<file path="config.mk">
export PLATFORM = ihp-sg13g2
export DESIGN_NAME = etapa_busqueda_flat
export DESIGN_NICKNAME = d
export VERILOG_FILES = /design/src/rtl/etapa_busqueda_pkg.sv /design/src/rtl/etapa_busqueda_if.sv /design/src/rtl/etapa_busqueda_registro_if_id.sv /design/src/rtl/etapa_busqueda.sv /design/src/flat_wrapper.sv
export SDC_FILE = /design/constraint.sdc
export NUM_CORES = 1
export LEC_CHECK = 0
export BUFFER_PORTS_ARGS = -buffer_cell sg13g2_buf_4
export CAP_MARGIN = 10
export CORE_UTILIZATION = 45
export DETAILED_ROUTE_END_ITERATION = 16
export PLACE_DENSITY = 0.78
export SYNTH_ARGS = -nofsm -noshare
export SYNTH_HDL_FRONTEND = slang
export SYNTH_SLANG_ARGS = --single-unit
</file>
<file path="constraint.sdc">
create_clock -name clk -period 1.2 [get_ports clk]
set_clock_uncertainty 0.05 [all_clocks]
set_input_delay 0.36 -clock clk [delete_from_list [all_inputs] [get_ports clk]]
set_output_delay 0.36 -clock clk [all_outputs]
set_load 0.05 [all_outputs]
</file>
<file path="src/rtl/etapa_busqueda_pkg.sv">
// ---------------------------------------------------------------------------
// procesador_pkg: definitions shared by the segmented processor stages.
//   - instruction field widths and the j opcode
//   - reset PC and the bubble (nop) encoding
//   - if_id_t: contents of the IF/ID pipeline register
// ---------------------------------------------------------------------------
package procesador_pkg;

    localparam int OPC_W = 6;
    localparam int TGT_W = 26;
    localparam int IMM_W = 16;

    localparam logic [OPC_W-1:0] OP_J      = 6'b000010;
    localparam logic [31:0]      NOP_INSTR = 32'h0000_0000;  // sll $0,$0,0
    localparam logic [31:0]      RESET_PC  = 32'h0000_0000;

    typedef struct packed {
        logic [31:0] instr;
        logic [31:0] pc4;
        logic        valid;
    } if_id_t;

    localparam if_id_t IF_ID_BUBBLE = '{instr: NOP_INSTR, pc4: 32'h0, valid: 1'b0};

endpackage

</file>
<file path="src/rtl/etapa_busqueda_if.sv">
// ---------------------------------------------------------------------------
// etapa_busqueda_if: instruction-memory bus between fetch and imem.
//   imem_addr  : word address (fetch -> memory)
//   imem_data  : instruction read combinationally from imem_addr
//   imem_ready : imem_data valid this cycle
// Modports: master = fetch stage, slave = instruction memory.
// ---------------------------------------------------------------------------
interface etapa_busqueda_if;

    logic [31:0] imem_addr;
    logic [31:0] imem_data;
    logic        imem_ready;

    modport master (output imem_addr, input imem_data, input imem_ready);
    modport slave  (input imem_addr, output imem_data, output imem_ready);

endinterface

</file>
<file path="src/rtl/etapa_busqueda_registro_if_id.sv">
// ---------------------------------------------------------------------------
// registro_if_id: IF/ID pipeline register.
//   clk, rst_n : clock, async active-low reset (resets to a bubble)
//   load       : capture d
//   bubble     : insert a bubble; wins over load
//   d / q      : register contents (instr, pc4, valid)
// Neither load nor bubble -> hold (stall).
// ---------------------------------------------------------------------------
module registro_if_id
    import procesador_pkg::*;
(
    input  logic   clk,
    input  logic   rst_n,
    input  logic   load,
    input  logic   bubble,
    input  if_id_t d,
    output if_id_t q
);

    always_ff @(posedge clk or negedge rst_n) begin
        if (!rst_n)      q <= IF_ID_BUBBLE;
        else if (bubble) q <= IF_ID_BUBBLE;
        else if (load)   q <= d;
    end

endmodule

</file>
<file path="src/rtl/etapa_busqueda.sv">
// ---------------------------------------------------------------------------
// etapa_busqueda: instruction-fetch stage.
//   clk, rst_n   : clock, async active-low reset
//   imem         : instruction-memory bus (master side)
//   stall        : hold PC and IF/ID
//   redirect     : taken branch/jump from decode, target in redirect_pc
//   pc_out       : current PC
//   if_id_*      : IF/ID register outputs; if_id_imm16 feeds the sign extender
// Optional feature: define FETCH_JUMP_EN to resolve `j` at fetch with no bubble.
// Edge priority: redirect > stall > !imem_ready (bubble) > normal fetch.
// ---------------------------------------------------------------------------
module etapa_busqueda
    import procesador_pkg::*;
(
    input  logic                    clk,
    input  logic                    rst_n,
    etapa_busqueda_if.master        imem,
    input  logic                    stall,
    input  logic                    redirect,
    input  logic [31:0]             redirect_pc,
    output logic [31:0]             pc_out,
    output logic [31:0]             if_id_instr,
    output logic [31:0]             if_id_pc4,
    output logic                    if_id_valid,
    output logic [IMM_W-1:0]        if_id_imm16
);

    logic [31:0] pc, pc4, next_pc;
    logic        fetch;
    if_id_t      if_id_d, if_id_q;

    assign pc4   = pc + 32'd4;               // wraps naturally at 2^32
    assign fetch = !redirect && !stall && imem.imem_ready;

`ifdef FETCH_JUMP_EN
    // Early j: target built from the instruction being fetched right now.
    always_comb begin
        next_pc = pc4;
        if (imem.imem_data[31:32-OPC_W] == OP_J)
            next_pc = {pc4[31:28], imem.imem_data[TGT_W-1:0], 2'b00};
    end
`else
    assign next_pc = pc4;
`endif

    always_ff @(posedge clk or negedge rst_n) begin
        if (!rst_n)        pc <= RESET_PC;
        else if (redirect) pc <= {redirect_pc[31:2], 2'b00};
        else if (fetch)    pc <= next_pc;
    end

    assign if_id_d = '{instr: imem.imem_data, pc4: pc4, valid: 1'b1};

    registro_if_id u_if_id (
        .clk    (clk),
        .rst_n  (rst_n),
        .load   (fetch),
        .bubble (redirect || (!stall && !imem.imem_ready)),
        .d      (if_id_d),
        .q      (if_id_q)
    );

    assign imem.imem_addr = pc;
    assign pc_out         = pc;
    assign if_id_instr    = if_id_q.instr;
    assign if_id_pc4      = if_id_q.pc4;
    assign if_id_valid    = if_id_q.valid;
    assign if_id_imm16    = if_id_q.instr[IMM_W-1:0];

endmodule
</file>
<file path="src/flat_wrapper.sv">
// flat-port wrapper written by rule: the top's interface ports become plain ports
module etapa_busqueda_flat import procesador_pkg::*;
  (clk, rst_n, stall, redirect, redirect_pc, pc_out, if_id_instr, if_id_pc4, if_id_valid, if_id_imm16, imem_imem_addr, imem_imem_data, imem_imem_ready);
  etapa_busqueda_if imem_i ();
  input  logic clk;
  input  logic rst_n;
  input  logic stall;
  input  logic redirect;
  input  logic [31:0] redirect_pc;
  output logic [31:0] pc_out;
  output logic [31:0] if_id_instr;
  output logic [31:0] if_id_pc4;
  output logic if_id_valid;
  output logic [IMM_W-1:0] if_id_imm16;
  output wire logic [$bits(imem_i.imem_addr)-1:0] imem_imem_addr;
  input wire logic [$bits(imem_i.imem_data)-1:0] imem_imem_data;
  input wire logic [$bits(imem_i.imem_ready)-1:0] imem_imem_ready;
  assign imem_imem_addr = imem_i.imem_addr;
  assign imem_i.imem_data = imem_imem_data;
  assign imem_i.imem_ready = imem_imem_ready;
  etapa_busqueda u_core (.clk(clk), .rst_n(rst_n), .imem(imem_i), .stall(stall), .redirect(redirect), .redirect_pc(redirect_pc), .pc_out(pc_out), .if_id_instr(if_id_instr), .if_id_pc4(if_id_pc4), .if_id_valid(if_id_valid), .if_id_imm16(if_id_imm16));
endmodule
</file>
* After elaboration in Yosys (flattened, before gate mapping) *
Index checks and enable logic that the tools add are counted.
W data, S select, Z words.

operators by class
  $add $sub $neg = 1
  muxes and demuxes = 4
  reductions and logical operators = 9

operators by type and width
  kind                     number
  $mux W65                 2
  $mux W32                 2
  $add A32 B3 Y32 const B  1
  $reduce_bool A2 Y1       2
  $logic_and A1 B1 Y1      3
  $logic_not A1 Y1         3
  $logic_or A1 B1 Y1       1

word-level totals
  register bits = 97
  bits of input ports = 69
  output and inout bits = 145
  logic and storage cells = 18

* Depth between registers and ports, before layout *
Gate-level depths: netlist of run 1.

  depth in word-level cells = 5
  gate-level depth with buffers = 9

* By module *
From an unflattened synthesis of run 1, not the netlist that was laid out.

unflattened totals
  cell total of the unflattened synthesis = 659
  area, all modules = 10,349.0 sq um

by module, submodules not included
  module          times used  cells an instance  area each (sq um)  seq. area each (sq um)
  registro_if_id  1           281                5,488.6            3,184.3
  etapa_busqueda  1           378                4,860.4            1,469.7

* Worst setup path before layout of run 1 *
No wires, ideal clock.

  path type = register to register
  start = register u_core.pc[3] (netlist: u_core.imem.imem_addr[3])
  end = register u_core.u_if_id.q[26] (netlist name)
  library setup time = 0.126 ns
  arrival time = 1.394 ns
  data required time = 1.024 ns
  path slack = -0.370 ns
  stages on the path, launching flop included = 10
  path buffers = 4
  clock period less this slack = 1.570 ns
  cell sequence = dfrbpq_1 buf_8 nand4_1 buf_2 or4_1 buf_2 buf_4 nor4_2 xnor2_1 o21ai_1

between the ends
  cells in the longest elaborated chain, start to end = 3

ends and longest elaborated chain
  element                 line                                 RTL
  start, declared         etapa_busqueda.sv:28                 logic [31:0] pc, pc4, next_pc;
  start signal, assigned  etapa_busqueda.sv:48                 else if (redirect) pc <= {redirect_pc[31:2], 2'b00};
  start signal, assigned  etapa_busqueda.sv:49                 else if (fetch) pc <= next_pc;
  $add A32 B3 Y32         etapa_busqueda.sv:32                 assign pc4 = pc + 32'd4;
  $mux W65                etapa_busqueda_registro_if_id.sv:23  else if (load) q <= d;
  $mux W65                etapa_busqueda_registro_if_id.sv:22  else if (bubble) q <= IF_ID_BUBBLE;
  end signal, assigned    etapa_busqueda_registro_if_id.sv:21  if (!rst_n) q <= IF_ID_BUBBLE;
  end signal, assigned    etapa_busqueda_registro_if_id.sv:22
  end signal, assigned    etapa_busqueda_registro_if_id.sv:23
  end, declared           etapa_busqueda_registro_if_id.sv:17  output if_id_t q

Every way passes these cells. The select of a mux whose other input is x is not followed.
A chain may end at the register's enable or synchronous reset.

* Worst setup path after layout of run 1 *
  start = register u_core.pc[8] (netlist: u_core.imem.imem_addr[8])
  end = register u_core.pc[31] (netlist: u_core.imem.imem_addr[31])

between the ends
  cells in the longest elaborated chain, start to end = 3

ends and longest elaborated chain
  element          line
  $add A32 B3 Y32  etapa_busqueda.sv:32
  $mux W32         etapa_busqueda.sv:49
  $mux W32         etapa_busqueda.sv:48

Every way passes these cells. The select of a mux whose other input is x is not followed.

==> impl_summary.log, run 1 <==
INFO  metric syn_area = 8590 sq um
INFO  metric drt_iter0_drc = 226
INFO  metric nets = 855
INFO  metric synth-seq-area-share = 53.0%
INFO  metric timing_worst_setup_path_type = register to register
INFO  metric wirelength = 22.7 mm
INFO  metric viasPerCell = 5.50
INFO  metric site_rows = 36
INFO  metric timing_worst_slew_pin_value = 228 ps
INFO  metric clock_tree_from_tritoncts = done
INFO  metric ant_cells = 0
INFO  metric hold_slack = 132 ps
INFO  metric n_fill_cell = 788
INFO  metric cts-hold-fix-buffers = 0
INFO  metric synthCells = 524
INFO  metric synth_cell_types = 27
INFO  metric h-tree-depth = 4
INFO  metric synth_compound_area_share = 10.5%
INFO  metric vias_in_the_first_global_route = 4582
INFO  metric timing.critical_path.fanout_max = 8
INFO  metric postLayoutCellArea = 13700 sq um
INFO  metric layout.cells.most_common_list = sg13g2_buf_4 (161), sg13g2_buf_8 (99), sg13g2_buf_1 (71), sg13g2_dfrbpq_1 (69), sg13g2_nand2_1 (59)
INFO  metric drive_gt1_share = 41.4%
INFO  metric fin_ws = -146 ps
INFO  metric p_leak = 471 nW
INFO  metric multi_input_area = 3160 sq um
INFO  metric reg2reg_start = u_core.imem.imem_addr[8]
INFO  metric fin_cells = 799
INFO  metric antenna_violations_before_repair = 0
INFO  metric final_antenna_net_count = 0
INFO  metric post-route-drc-count = 0
INFO  metric failed_checks = max-fanout violations, negative setup slack
INFO  metric power_per_cell_area = 602 nW/um^2
INFO  metric crit_start = u_core.imem.imem_addr[8]
INFO  metric dpl_worst_slack = -198 ps
INFO  metric well_tap_count = 0
INFO  metric overflow = 0
INFO  metric startpoint_type = register
INFO  metric drt_first_pass_iters = 4
INFO  metric drt-wirelength-per-cell = 28.4 microns
INFO  metric clock_sinks = 93
INFO  metric vias = 4395
INFO  metric synthesis.area_per_instance = 16.4 sq um
INFO  metric grt_max_degree = 17
INFO  metric clk-insertion-delay-late = 340 ps
INFO  metric critical_path.endpoint_type = register
INFO  metric postSynthRegisterBits = 93
INFO  metric drv_fanout = 1
INFO  metric hold_startpoint = redirect_pc[11]
INFO  metric io-pin-count = 214
INFO  metric dominant_combinational_cell_family_by_area_after_synthesis = simple AND/OR/NAND/NOR gates
INFO  metric ctsLongestPathBuffers = 2
INFO  metric type_of_the_most_critical_hold_path = primary input to register
INFO  metric cts_inserted_buffers = 17
INFO  metric power.ir.vdd_worst = 0.0190 V
INFO  metric timing.max_slew.rel_slack = 90.9%
INFO  metric hold_violation_count_in_the_final_report = 0
INFO  metric final-seq-area = 4600 sq um
INFO  metric clk_pin_slew_worst_paths = 40 ps
INFO  metric gp_congestion = 0.618
INFO  metric flow.area_growth_from_synthesis = 59.6%
INFO  metric grt_setup_unrepaired = yes
INFO  metric place_inst = 756
INFO  metric highest_layer = Metal4
INFO  metric maxSlewViolCount = 0
INFO  metric synth-simple-area-share = 14.9%
INFO  metric timing.critical_path.arrival = 1520 ps
INFO  metric hpwlAfterDp = 17.7 mm
INFO  metric synth_mux_area_share = 0.422%
INFO  metric cp_data_required_time = 1370 ps
INFO  metric report.final.setup_viol = 40
INFO  metric place.port_buffers = 205
INFO  metric layout_min_cycle_time = 1350 ps
INFO  metric route.metal4.wl = 581 microns
INFO  metric routed-wl-metal3 = 10.0 mm
INFO  metric die_w = 173 microns
INFO  metric final_common_cell = sg13g2_buf_4
INFO  metric placement.cell_area = 12000 sq um
INFO  metric run_status = complete, but fails checks
INFO  metric yosysWarnings = 1
INFO  metric clock-root-buffer = sg13g2_buf_4
INFO  metric starting_density_of_the_core = 45.8%
INFO  metric synth-xor-area-share = 9.80%
INFO  metric core_area = 18700 sq um
INFO  metric metal2_length = 12.1 mm
INFO  metric die_h = 173 microns
INFO  metric post-route-period-util = 112%
INFO  metric wire_length_of_the_first_global_routing_pass = 34.1 mm
INFO  metric drv_cap = 0
INFO  metric timing.fmax = 743 MHz
INFO  metric die_area = 30000 sq um
INFO  metric global_route.usage.total = 9.99%
## worst max-delay path, cell delays in order (launching register included)
cell	delay [ps]
sg13g2_dfrbpq_2	190
sg13g2_nand4_1	180
sg13g2_nor4_2	210
sg13g2_buf_8	130
sg13g2_buf_1	70
sg13g2_nand3_1	130
sg13g2_or4_1	200
sg13g2_nand3_1	50
## through the flow
stage	TNS, ps	utilization, %	power, mW
after CTS	-2780	70.5	8.14
after global placement	-9200	63.9	5.96
after floorplan	-5460	-	5.35
after detailed placement	-10990	63.9	5.99
after global routing	-6810	73.2	8.53
final	-3100	73.2	8.26
## final timing paths
kind                                                   to  slack [ps]  cells past startpoint
worst max-delay path            u_core.imem.imem_addr[31]        -150                      7
worst min-delay path            u_core.imem.imem_addr[11]         130                      3
worst max register to register  u_core.imem.imem_addr[31]        -150                      7
worst min register to register       u_core.u_if_id.q[29]         240                      2
max in group asynchronous       u_core.imem.imem_addr[10]         580                      3
min in group asynchronous            u_core.u_if_id.q[31]         250                      2
## sequential cells by signal, indices dropped and copies added (netlist names)
signal / flops
u_core.u_if_id.q: 63
u_core.imem.imem_addr: 30
## cell type report
cell class,instances,share of cell area (%)
clock buffers,29,3.49
clock inverters,3,0.119
inverters,41,1.63
multi-input cells,296,23.1
flip-flops and latches,93,33.5
tie cells,6,0.318
repair buffers,331,37.8
## synthesized netlist by cell type
cell type,number,area share (%)
sg13g2_and2_1,7,0.74
sg13g2_buf_4,1,0.17
sg13g2_nor2_1,16,1.4
sg13g2_and3_1,3,0.44
sg13g2_nor4_2,2,0.51
sg13g2_o21ai_1,50,5.3
sg13g2_a21o_1,1,0.15
sg13g2_and4_1,3,0.51
sg13g2_xnor2_1,31,5.2
sg13g2_or4_1,2,0.34
sg13g2_tielo,1,0.084
sg13g2_a22oi_1,40,5.0
sg13g2_nand2b_1,2,0.21
sg13g2_dfrbpq_1,93,53
sg13g2_nor3_1,5,0.53
sg13g2_nand2_1,61,5.2
sg13g2_nor2b_1,3,0.32
sg13g2_buf_8,3,0.82
sg13g2_nand3_1,17,1.8
sg13g2_inv_1,41,2.6
sg13g2_buf_2,9,0.95
sg13g2_or2_1,1,0.11
sg13g2_nor4_1,4,0.51
sg13g2_xor2_1,27,4.6
sg13g2_nand4_1,19,2.4
sg13g2_mux2_1,2,0.42
sg13g2_buf_1,80,6.8
## kinds of logic (layout without fill, tap and decap cells)
kind of cell,Yosys count,after routing
XOR/XNOR,58,58
multiplexers,2,2
AND/OR/NAND/NOR,145,145
AO/OA/AOI/OAI,91,91
flip-flops,93,93
buffers and inverters,134,404
other,1,6
## layer usage
metal,up-vias,track usage (%)
Metal3,77,15.4
Metal4,0,0.240
Metal1,2297,-
Metal5,-,0
Metal2,2021,25.4
## where the power goes
part           total, mW  switching, mW  internal [mW]
combinational       1.83          0.952          0.876
clock               1.93          0.805           1.13
sequential          4.50         0.0972           4.40
## what timing repair did
item | CTS | global route
setup endpoints to repair | 100 | 100
gates resized for setup | 109 | 56
gates cloned | 0 | 0
pin swaps | 11 | 16
setup buffers | 5 | 10
(Power assumes the default switching activity.)
==> inputs of run 2 (changes only) <==
--- a/config.mk
+++ b/config.mk
@@ -5,9 +5,10 @@
 export SDC_FILE = /design/constraint.sdc
 export NUM_CORES = 1
 export LEC_CHECK = 0
+export ABC_AREA = 1
 export BUFFER_PORTS_ARGS = -buffer_cell sg13g2_buf_4
 export CAP_MARGIN = 10
-export CORE_UTILIZATION = 45
+export CORE_UTILIZATION = 44
 export DETAILED_ROUTE_END_ITERATION = 16
 export PLACE_DENSITY = 0.78
 export SYNTH_ARGS = -nofsm -noshare
==> run 2 against run 1 <==
The flow still finishes with violations (max-fanout violations, negative setup slack). Cell count increased by 3.6%. Non-clock buffer count grew 6. Hold slack better by 21 ps. Sequential power grew 4%. Clock power about the same. First-iteration DRC count up 4.0%. Core utilization fell by 1.4 points. Synthesized cell count is 0.19% higher. Routed wire length fell by 4.3%. Global-route usage rose by 0.074 points. Combinational power increased by 28%. Synthesized area fell by 7.9%. Largest power group unchanged. Highest routed layer unchanged.
==> impl_summary.log, run 2 <==
INFO  metric run_status = complete, but fails checks (unchanged)
INFO  metric failed_checks = max-fanout violations, negative setup slack (unchanged)
INFO  metric power.ir.vdd_worst = 0.0180 V (was 0.0190 V)
INFO  metric cts-hold-fix-buffers = 0 (unchanged)
INFO  metric cp_data_required_time = 1360 ps (was 1370 ps)
INFO  metric post-route-period-util = 185% (was 112%)
INFO  metric largest-register = u_core.u_if_id.q (unchanged)
INFO  metric synth-xor-area-share = 0.367% (was 9.80%)
INFO  metric timing.critical_path.fanout_max = 5 (was 8)
INFO  metric timing.critical_path.arrival = 2380 ps (was 1520 ps)
INFO  metric die_h = 169 microns (was 173 microns)
INFO  metric drive_gt1_share = 37.1% (was 41.4%)
INFO  metric clk-insertion-delay-late = 330 ps (was 340 ps)
INFO  metric die_area = 28600 sq um (was 30000 sq um)
INFO  metric worst_setup_slack_for_register_to_register_paths = -1020 ps (was -150 ps)
INFO  metric flow.area_growth_from_synthesis = 59.9% (was 59.6%)
INFO  metric critical_path.endpoint_type = register (unchanged)
INFO  metric synth_top_cell_by_area = sg13g2_dfrbpq_1 (unchanged)
INFO  metric hold_slack = 152 ps (was 132 ps)
INFO  metric wirelength = 21.7 mm (was 22.7 mm)
INFO  metric hpwlAfterDp = 16.9 mm (was 17.7 mm)
INFO  metric largest_register_ffs = 63 (unchanged)
INFO  metric hold_path_depth = 3 (unchanged)
INFO  metric p_leak = 441 nW (was 471 nW)
INFO  metric synth_compound_area_share = 8.32% (was 10.5%)
INFO  metric grt_max_degree = 17 (unchanged)
INFO  metric drv_fanout = 1 (unchanged)
INFO  metric yosysMostFrequentCell = sg13g2_nand2_1 (was sg13g2_dfrbpq_1)
INFO  metric leading_cell_types_by_count_after_synthesis = sg13g2_nand2_1 (112), sg13g2_dfrbpq_1 (93), sg13g2_inv_1 (82) (was sg13g2_dfrbpq_1 (93), sg13g2_buf_1 (80), sg13g2_nand2_1 (61))
INFO  metric synthesis.area_per_instance = 15.1 sq um (was 16.4 sq um)
INFO  metric timing_worst_slew_pin_value = 233 ps (was 228 ps)
INFO  metric clock_tree_from_tritoncts = done (unchanged)
INFO  metric h-tree-depth = 4 (unchanged)
INFO  metric drt_first_pass_iters = 4 (unchanged)
INFO  metric nets = 884 (was 855)
INFO  metric post-route-drc-count = 0 (unchanged)
INFO  metric final_common_cell = sg13g2_buf_4 (unchanged)
INFO  metric layout_min_cycle_time = 2220 ps (was 1350 ps)
INFO  metric drv_cap = 0 (unchanged)
INFO  metric die_w = 169 microns (was 173 microns)
INFO  metric viasPerCell = 5.22 (was 5.50)
INFO  metric well_tap_count = 0 (unchanged)
INFO  metric reg2reg_start = u_core.imem.imem_addr[3] (was u_core.imem.imem_addr[8])
INFO  metric syn_area = 7920 sq um (was 8590 sq um)
INFO  metric starting_density_of_the_core = 44.9% (was 45.8%)
INFO  metric clock-root-buffer = sg13g2_buf_4 (unchanged)
INFO  metric clk_pin_slew_worst_paths = 30 ps (was 40 ps)
INFO  metric gp_congestion = 0.545 (was 0.618)
INFO  metric postLayoutCellArea = 12700 sq um (was 13700 sq um)
INFO  metric synth-simple-area-share = 21.4% (was 14.9%)
INFO  metric overflow = 0 (unchanged)
INFO  metric routed-wl-metal3 = 9.49 mm (was 10.0 mm)
INFO  metric io-pin-count = 214 (unchanged)
INFO  metric route.metal4.wl = 656 microns (was 581 microns)
INFO  metric final_antenna_net_count = 0 (unchanged)
INFO  metric vias_in_the_first_global_route = 4640 (was 4582)
INFO  metric cts_inserted_buffers = 17 (unchanged)
INFO  metric yosysWarnings = 1 (unchanged)
INFO  metric dominant_combinational_cell_family_by_area_after_synthesis = simple AND/OR/NAND/NOR gates (unchanged)
INFO  metric timing.reg2reg.worst_path_depth = 15 (was 7)
INFO  metric layout.core_utilization = 71.7% (was 73.2%)
INFO  metric postSynthRegisterBits = 93 (unchanged)
INFO  metric clock_sinks = 93 (unchanged)
INFO  metric synth_mux_area_share = 0% (was 0.422%)
INFO  metric hold_startpoint = imem_imem_data[4] (was redirect_pc[11])
INFO  metric drt_iter0_drc = 235 (was 226)
INFO  metric metal2_length = 11.6 mm (was 12.1 mm)
INFO  metric grt_setup_unrepaired = yes (unchanged)
INFO  metric highest_layer = Metal4 (unchanged)
INFO  metric hold_violation_count_in_the_final_report = 0 (unchanged)
INFO  metric drt-wirelength-per-cell = 26.2 microns (was 28.4 microns)
INFO  metric synthCells = 525 (was 524)
INFO  metric dpl_worst_slack = -954 ps (was -198 ps)
INFO  metric ant_cells = 0 (unchanged)
INFO  metric crit_start = u_core.imem.imem_addr[3] (was u_core.imem.imem_addr[8])
INFO  metric report.final.setup_viol = 48 (was 40)
INFO  metric synth-seq-area-share = 57.5% (was 53.0%)
INFO  metric placement.cell_area = 11400 sq um (was 12000 sq um)
INFO  metric site_rows = 35 (was 36)
INFO  metric type_of_the_most_critical_hold_path = primary input to register (unchanged)
INFO  metric n_fill_cell = 795 (was 788)
INFO  metric place.port_buffers = 205 (unchanged)
INFO  metric global_route.usage.total = 10.1% (was 9.99%)
INFO  metric timing.fmax = 451 MHz (was 743 MHz)
INFO  metric layout.cells.most_common_list = sg13g2_buf_4 (171), sg13g2_nand2_1 (105), sg13g2_buf_1 (94), sg13g2_dfrbpq_1 (86), sg13g2_inv_1 (76) (was sg13g2_buf_4 (161), sg13g2_buf_8 (99), sg13g2_buf_1 (71), sg13g2_dfrbpq_1 (69), sg13g2_nand2_1 (59))
INFO  metric vias = 4323 (was 4395)
INFO  metric fin_ws = -1020 ps (was -146 ps)
INFO  metric synth_cell_types = 21 (was 27)
INFO  metric synth_area_leaders = sg13g2_dfrbpq_1 (58%), sg13g2_nand2_1 (10%), sg13g2_o21ai_1 (7.1%), sg13g2_buf_1 (6.4%), sg13g2_nand3_1 (6.3%) (was sg13g2_dfrbpq_1 (53%), sg13g2_buf_1 (6.8%), sg13g2_o21ai_1 (5.3%), sg13g2_xnor2_1 (5.2%), sg13g2_nand2_1 (5.2%))
INFO  metric ctsLongestPathBuffers = 2 (unchanged)
INFO  metric power_per_cell_area = 707 nW/um^2 (was 602 nW/um^2)
INFO  metric maxSlewViolCount = 0 (unchanged)
INFO  metric timing_worst_setup_path_type = register to register (unchanged)
INFO  metric worst_hold_path.endpoint = u_core.u_if_id.q[37] (was u_core.imem.imem_addr[11])
INFO  metric timing.max_slew.rel_slack = 90.7% (was 90.9%)
INFO  metric antenna_violations_before_repair = 0 (unchanged)
INFO  metric wire_length_of_the_first_global_routing_pass = 32.7 mm (was 34.1 mm)
INFO  metric crit-reg2reg-capture = u_core.imem.imem_addr[31] (unchanged)
INFO  metric core_area = 17700 sq um (was 18700 sq um)
INFO  metric post-synth-top-area-fraction = 57.5% (was 53.0%)
INFO  metric startpoint_type = register (unchanged)
INFO  metric ys_dominant_reg_cell = sg13g2_dfrbpq_1 (unchanged)
[run 2: cell types whose count changed after synthesis, sizes merged, moves of 25 or more]
cell   change
inv       +41
xor2      -25
a22oi     -36
nand3     +38
nand2     +52
xnor2     -31
[run 2: final cells by class]
cell class / instances / area [sq um] / area share (%)
Clock buffer: 29 / 479 / 3.78
Timing Repair Buffer: 337 / 4650 / 36.7
Clock inverter: 3 / 16.3 / 0.129
Tie cell: 6 / 43.5 / 0.344
Sequential cell: 93 / 4570 / 36.1
Multi-Input combinational cell: 278 / 2430 / 19.2
Inverter: 82 / 477 / 3.77
[run 2: what timing repair did]
item	CTS	global route
endpoints found under the setup margin	70	95
pin swaps	5	11
setup buffers	38	14
gates resized for setup	39	68
[run 2: logic make-up after synthesis]
logic type	after synthesis
AND/OR/NAND/NOR	205
buffers and inverters	153
flip-flops	93
AO/OA/AOI/OAI	71
XOR/XNOR	2
other	1
[run 2: where the power goes]
group / switching, mW / internal (mW)
registers: 0.134 / 4.54
clock network: 0.800 / 1.12
logic: 1.36 / 0.993
[run 2: stage by stage]
stage | cells | TNS, ps | total power, mW
2_1_floorplan | 530 | -30640 | 5.87
3_3_place_gp | 777 | -24790 | 6.75
3_5_place_dp | 778 | -28130 | 6.79
4_1_cts | 838 | -30620 | 8.83
5_1_grt | 828 | -36620 | 9.26
6_report | 828 | -28780 | 8.95
[run 2: worst max-delay path by stage]
stage	end	slack, ps	cells after the start
after floorplan	u_core.imem.imem_addr[29]	-1260	15
after global placement	u_core.imem.imem_addr[31]	-870	15
after detailed placement	u_core.imem.imem_addr[31]	-950	15
after CTS	u_core.imem.imem_addr[31]	-950	15
after global routing	u_core.imem.imem_addr[31]	-1240	15
final	u_core.imem.imem_addr[31]	-1020	15
[run 2: per-layer routing]
| layer | GRT usage [%] | vias to the layer above |
|---|---|---|
| Metal5 | 0 | - |
| Metal4 | 0.287 | 0 |
| Metal3 | 15.8 | 109 |
| Metal2 | 25.2 | 1947 |
| Metal1 | - | 2267 |
[run 2: worst max-delay path, stage by stage (launching register included)]
cell             delay [ps]
sg13g2_dfrbpq_2         190
sg13g2_nand3_1          120
sg13g2_nor3_2           110
sg13g2_nand4_1          190
sg13g2_nor3_2           130
sg13g2_nand4_1          170
sg13g2_nor3_2           140
sg13g2_nand4_1          190
sg13g2_nor3_2           120
sg13g2_nand4_1          110
sg13g2_buf_2            110
sg13g2_nor3_2           140
sg13g2_nand3_1          160
sg13g2_nand2b_2          50
sg13g2_nand3_1           90
sg13g2_nand2_1           50
==> inputs of run 3 (changes only) <==
--- a/config.mk
+++ b/config.mk
@@ -10,7 +10,8 @@
 export CAP_MARGIN = 10
 export CORE_UTILIZATION = 44
 export DETAILED_ROUTE_END_ITERATION = 16
-export PLACE_DENSITY = 0.78
+export PLACE_DENSITY_LB_ADDON = 0.25
 export SYNTH_ARGS = -nofsm -noshare
 export SYNTH_HDL_FRONTEND = slang
 export SYNTH_SLANG_ARGS = --single-unit
+export TNS_END_PERCENT = 30
==> run 3 against run 2 <==
The flow still finishes with violations (max-fanout violations, negative setup slack). Clock power hardly changed. Sequential share of layout area is 0.85 points higher. Count of clock-buffer cells in the layout is the same. First-iteration DRC count is 34% lower. Maximum frequency rose by 2.8%. Global-route usage is 0.78 points lower. Setup slack better by 60 ps. Combinational power shrank 4%. Die area is the same. Hold slack about the same. Highest routed layer unchanged.
==> impl_summary.log, run 3 (synthesized netlist as in run 2, its figures left out) <==
INFO  metric routed-wl-metal3 = 9.24 mm (was 9.49 mm)
INFO  metric clk_pin_slew_worst_paths = 40 ps (was 30 ps)
INFO  metric grt_setup_unrepaired = yes (unchanged)
INFO  metric drt_first_pass_iters = 4 (unchanged)
INFO  metric antenna_violations_before_repair = 0 (unchanged)
INFO  metric hold_slack = 152 ps (about the same)
INFO  metric place_inst = 765 (was 778)
INFO  metric final_common_cell = sg13g2_buf_4 (unchanged)
INFO  metric reg2reg_start = u_core.imem.imem_addr[3] (unchanged)
INFO  metric critical_path.endpoint_type = register (unchanged)
INFO  metric drive_gt1_share = 36.7% (was 37.1%)
INFO  metric worst_setup_slack_for_register_to_register_paths = -960 ps (was -1020 ps)
INFO  metric timing.fmax = 464 MHz (was 451 MHz)
INFO  metric cts-hold-fix-buffers = 0 (unchanged)
INFO  metric drv_fanout = 1 (unchanged)
INFO  metric layout.core_utilization = 70.1% (was 71.7%)
INFO  metric site_rows = 35 (unchanged)
INFO  metric hold_startpoint = imem_imem_data[31] (was imem_imem_data[4])
INFO  metric die_w = 169 microns (unchanged)
INFO  metric hpwlAfterDp = 15.7 mm (was 16.9 mm)
INFO  metric drv_cap = 0 (unchanged)
INFO  metric clock_sinks = 93 (unchanged)
INFO  metric clk-insertion-delay-late = 330 ps (about the same)
INFO  metric timing_worst_slew_pin_value = 213 ps (was 233 ps)
INFO  metric clock-root-buffer = sg13g2_buf_4 (unchanged)
INFO  metric grt_max_degree = 17 (unchanged)
INFO  metric maxSlewViolCount = 0 (unchanged)
INFO  metric timing.critical_path.fanout_max = 5 (unchanged)
INFO  metric wirelength = 19.9 mm (was 21.7 mm)
INFO  metric hold_violation_count_in_the_final_report = 0 (unchanged)
INFO  metric h-tree-depth = 4 (unchanged)
INFO  metric run_status = complete, but fails checks (unchanged)
INFO  metric post-route-period-util = 180% (was 185%)
INFO  metric fin_cells = 813 (was 828)
INFO  metric final_antenna_net_count = 0 (unchanged)
INFO  metric vias_in_the_first_global_route = 4454 (was 4640)
INFO  metric viasPerCell = 5.07 (was 5.22)
INFO  metric timing_worst_setup_path_type = register to register (unchanged)
INFO  metric dpl_worst_slack = -1010 ps (was -954 ps)
INFO  metric timing.reg2reg.worst_path_depth = 16 (was 15)
INFO  metric die_h = 169 microns (unchanged)
INFO  metric core_area = 17700 sq um (unchanged)
INFO  metric vias = 4119 (was 4323)
INFO  metric io-pin-count = 214 (unchanged)
INFO  metric largest_register_ffs = 63 (unchanged)
INFO  metric timing.max_slew.rel_slack = 91.5% (was 90.7%)
INFO  metric largest-register = u_core.u_if_id.q (unchanged)
INFO  metric report.final.setup_viol = 44 (was 48)
INFO  metric die_area = 28600 sq um (unchanged)
INFO  metric p_leak = 457 nW (was 441 nW)
INFO  metric ant_cells = 0 (unchanged)
INFO  metric route.metal4.wl = 398 microns (was 656 microns)
INFO  metric power_per_cell_area = 715 nW/um^2 (was 707 nW/um^2)
INFO  metric cts_inserted_buffers = 17 (unchanged)
INFO  metric metal2_length = 10.2 mm (was 11.6 mm)
INFO  metric power.ir.vdd_worst = 0.0134 V (was 0.0180 V)
INFO  metric well_tap_count = 0 (unchanged)
INFO  metric flow.area_growth_from_synthesis = 56.3% (was 59.9%)
INFO  metric timing.critical_path.arrival = 2320 ps (was 2380 ps)
INFO  metric layout.cells.most_common_list = sg13g2_buf_4 (187), sg13g2_nand2_1 (108), sg13g2_dfrbpq_1 (86), sg13g2_inv_1 (80), sg13g2_buf_1 (80) (was sg13g2_buf_4 (171), sg13g2_nand2_1 (105), sg13g2_buf_1 (94), sg13g2_dfrbpq_1 (86), sg13g2_inv_1 (76))
INFO  metric starting_density_of_the_core = 44.9% (unchanged)
INFO  metric tns = -24620 ps (was -28780 ps)
INFO  metric clock_tree_from_tritoncts = done (unchanged)
INFO  metric type_of_the_most_critical_hold_path = primary input to register (unchanged)
INFO  metric hold_path_depth = 3 (unchanged)
INFO  metric startpoint_type = register (unchanged)
INFO  metric failed_checks = max-fanout violations, negative setup slack (unchanged)
INFO  metric post-route-drc-count = 0 (unchanged)
INFO  metric cp_data_required_time = 1360 ps (about the same)
INFO  metric ctsLongestPathBuffers = 2 (unchanged)
INFO  metric crit-reg2reg-capture = u_core.imem.imem_addr[31] (unchanged)
INFO  metric drt_iter0_drc = 156 (was 235)
INFO  metric overflow = 0 (unchanged)
INFO  metric place.port_buffers = 205 (unchanged)
INFO  metric drt-wirelength-per-cell = 24.5 microns (was 26.2 microns)
INFO  metric wire_length_of_the_first_global_routing_pass = 30.2 mm (was 32.7 mm)
INFO  metric global_route.usage.total = 9.28% (was 10.1%)
INFO  metric layout_min_cycle_time = 2160 ps (was 2220 ps)
INFO  metric gp_congestion = 0.557 (was 0.545)
INFO  metric nets = 869 (was 884)
INFO  metric worst_hold_path.endpoint = u_core.u_if_id.q[64] (was u_core.u_if_id.q[37])
INFO  metric fin_ws = -957 ps (was -1020 ps)
run 3: where the power goes:
| part | total (mW) | internal, mW | switching, mW |
|---|---|---|---|
| clock | 1.93 | 1.12 | 0.803 |
| sequential | 4.68 | 4.54 | 0.135 |
| combinational | 2.25 | 0.929 | 1.32 |
| total | 8.85 | 6.59 | 2.25 |
run 3: worst max path at each step:
stage	from	depth (start not counted)	to	slack, ps
final	u_core.imem.imem_addr[3]	16	u_core.imem.imem_addr[31]	-960
after global routing	u_core.imem.imem_addr[3]	16	u_core.u_if_id.q[32]	-1190
after CTS	u_core.imem.imem_addr[2]	15	u_core.imem.imem_addr[31]	-950
after detailed placement	u_core.imem.imem_addr[4]	15	u_core.u_if_id.q[32]	-1010
after global placement	u_core.imem.imem_addr[3]	15	u_core.imem.imem_addr[31]	-920
after floorplan	u_core.imem.imem_addr[3]	15	u_core.imem.imem_addr[29]	-1270
run 3: through the flow:
step / power, mW / area (sq um)
after floorplan: 5.85 / 7960
after global placement: 6.72 / 11300
after detailed placement: 6.75 / 11300
after CTS: 8.76 / 12100
after global routing: 9.15 / 12400
final: 8.85 / 12400
run 3: cell type report:
cell class	instances	area, sq um
Inverter	82	463
Sequential cell	93	4570
Timing Repair Buffer	322	4390
Clock buffer	29	479
Multi-Input combinational cell	278	2410
Tie cell	6	43.5
Fill cell	797	5280
Clock inverter	3	16.3
run 3: per-layer routing:
| layer | up-vias | GRT usage, % | share of wire (%) |
|---|---|---|---|
| Metal1 | 2235 | - | - |
| Metal2 | 1817 | 22.3 | 52 |
| Metal3 | 67 | 15.4 | 46 |
| Metal4 | 0 | 0.176 | 2.0 |
| Metal5 | - | 0 | 0 |
run 3: timing repair:
| action | 4_1_cts | 5_1_grt |
|---|---|---|
| setup buffers | 33 | 14 |
| setup endpoints to repair | 76 | 107 |
| pin swaps | 6 | 15 |
| resized for setup | 19 | 71 |
run 3: critical path: stages (launching register included):
cell,delay [ps]
sg13g2_dfrbpq_2,190
sg13g2_nand3_1,110
sg13g2_nor3_2,110
sg13g2_nand4_1,100
sg13g2_buf_2,110
sg13g2_nor3_2,80
sg13g2_nand4_1,160
sg13g2_nor3_2,120
sg13g2_nand4_1,190
sg13g2_nor3_2,120
sg13g2_nand4_1,110
sg13g2_buf_2,120
sg13g2_nor3_2,140
sg13g2_nand3_1,140
sg13g2_nand2b_2,50
sg13g2_nand3_1,90
sg13g2_nand2_1,50
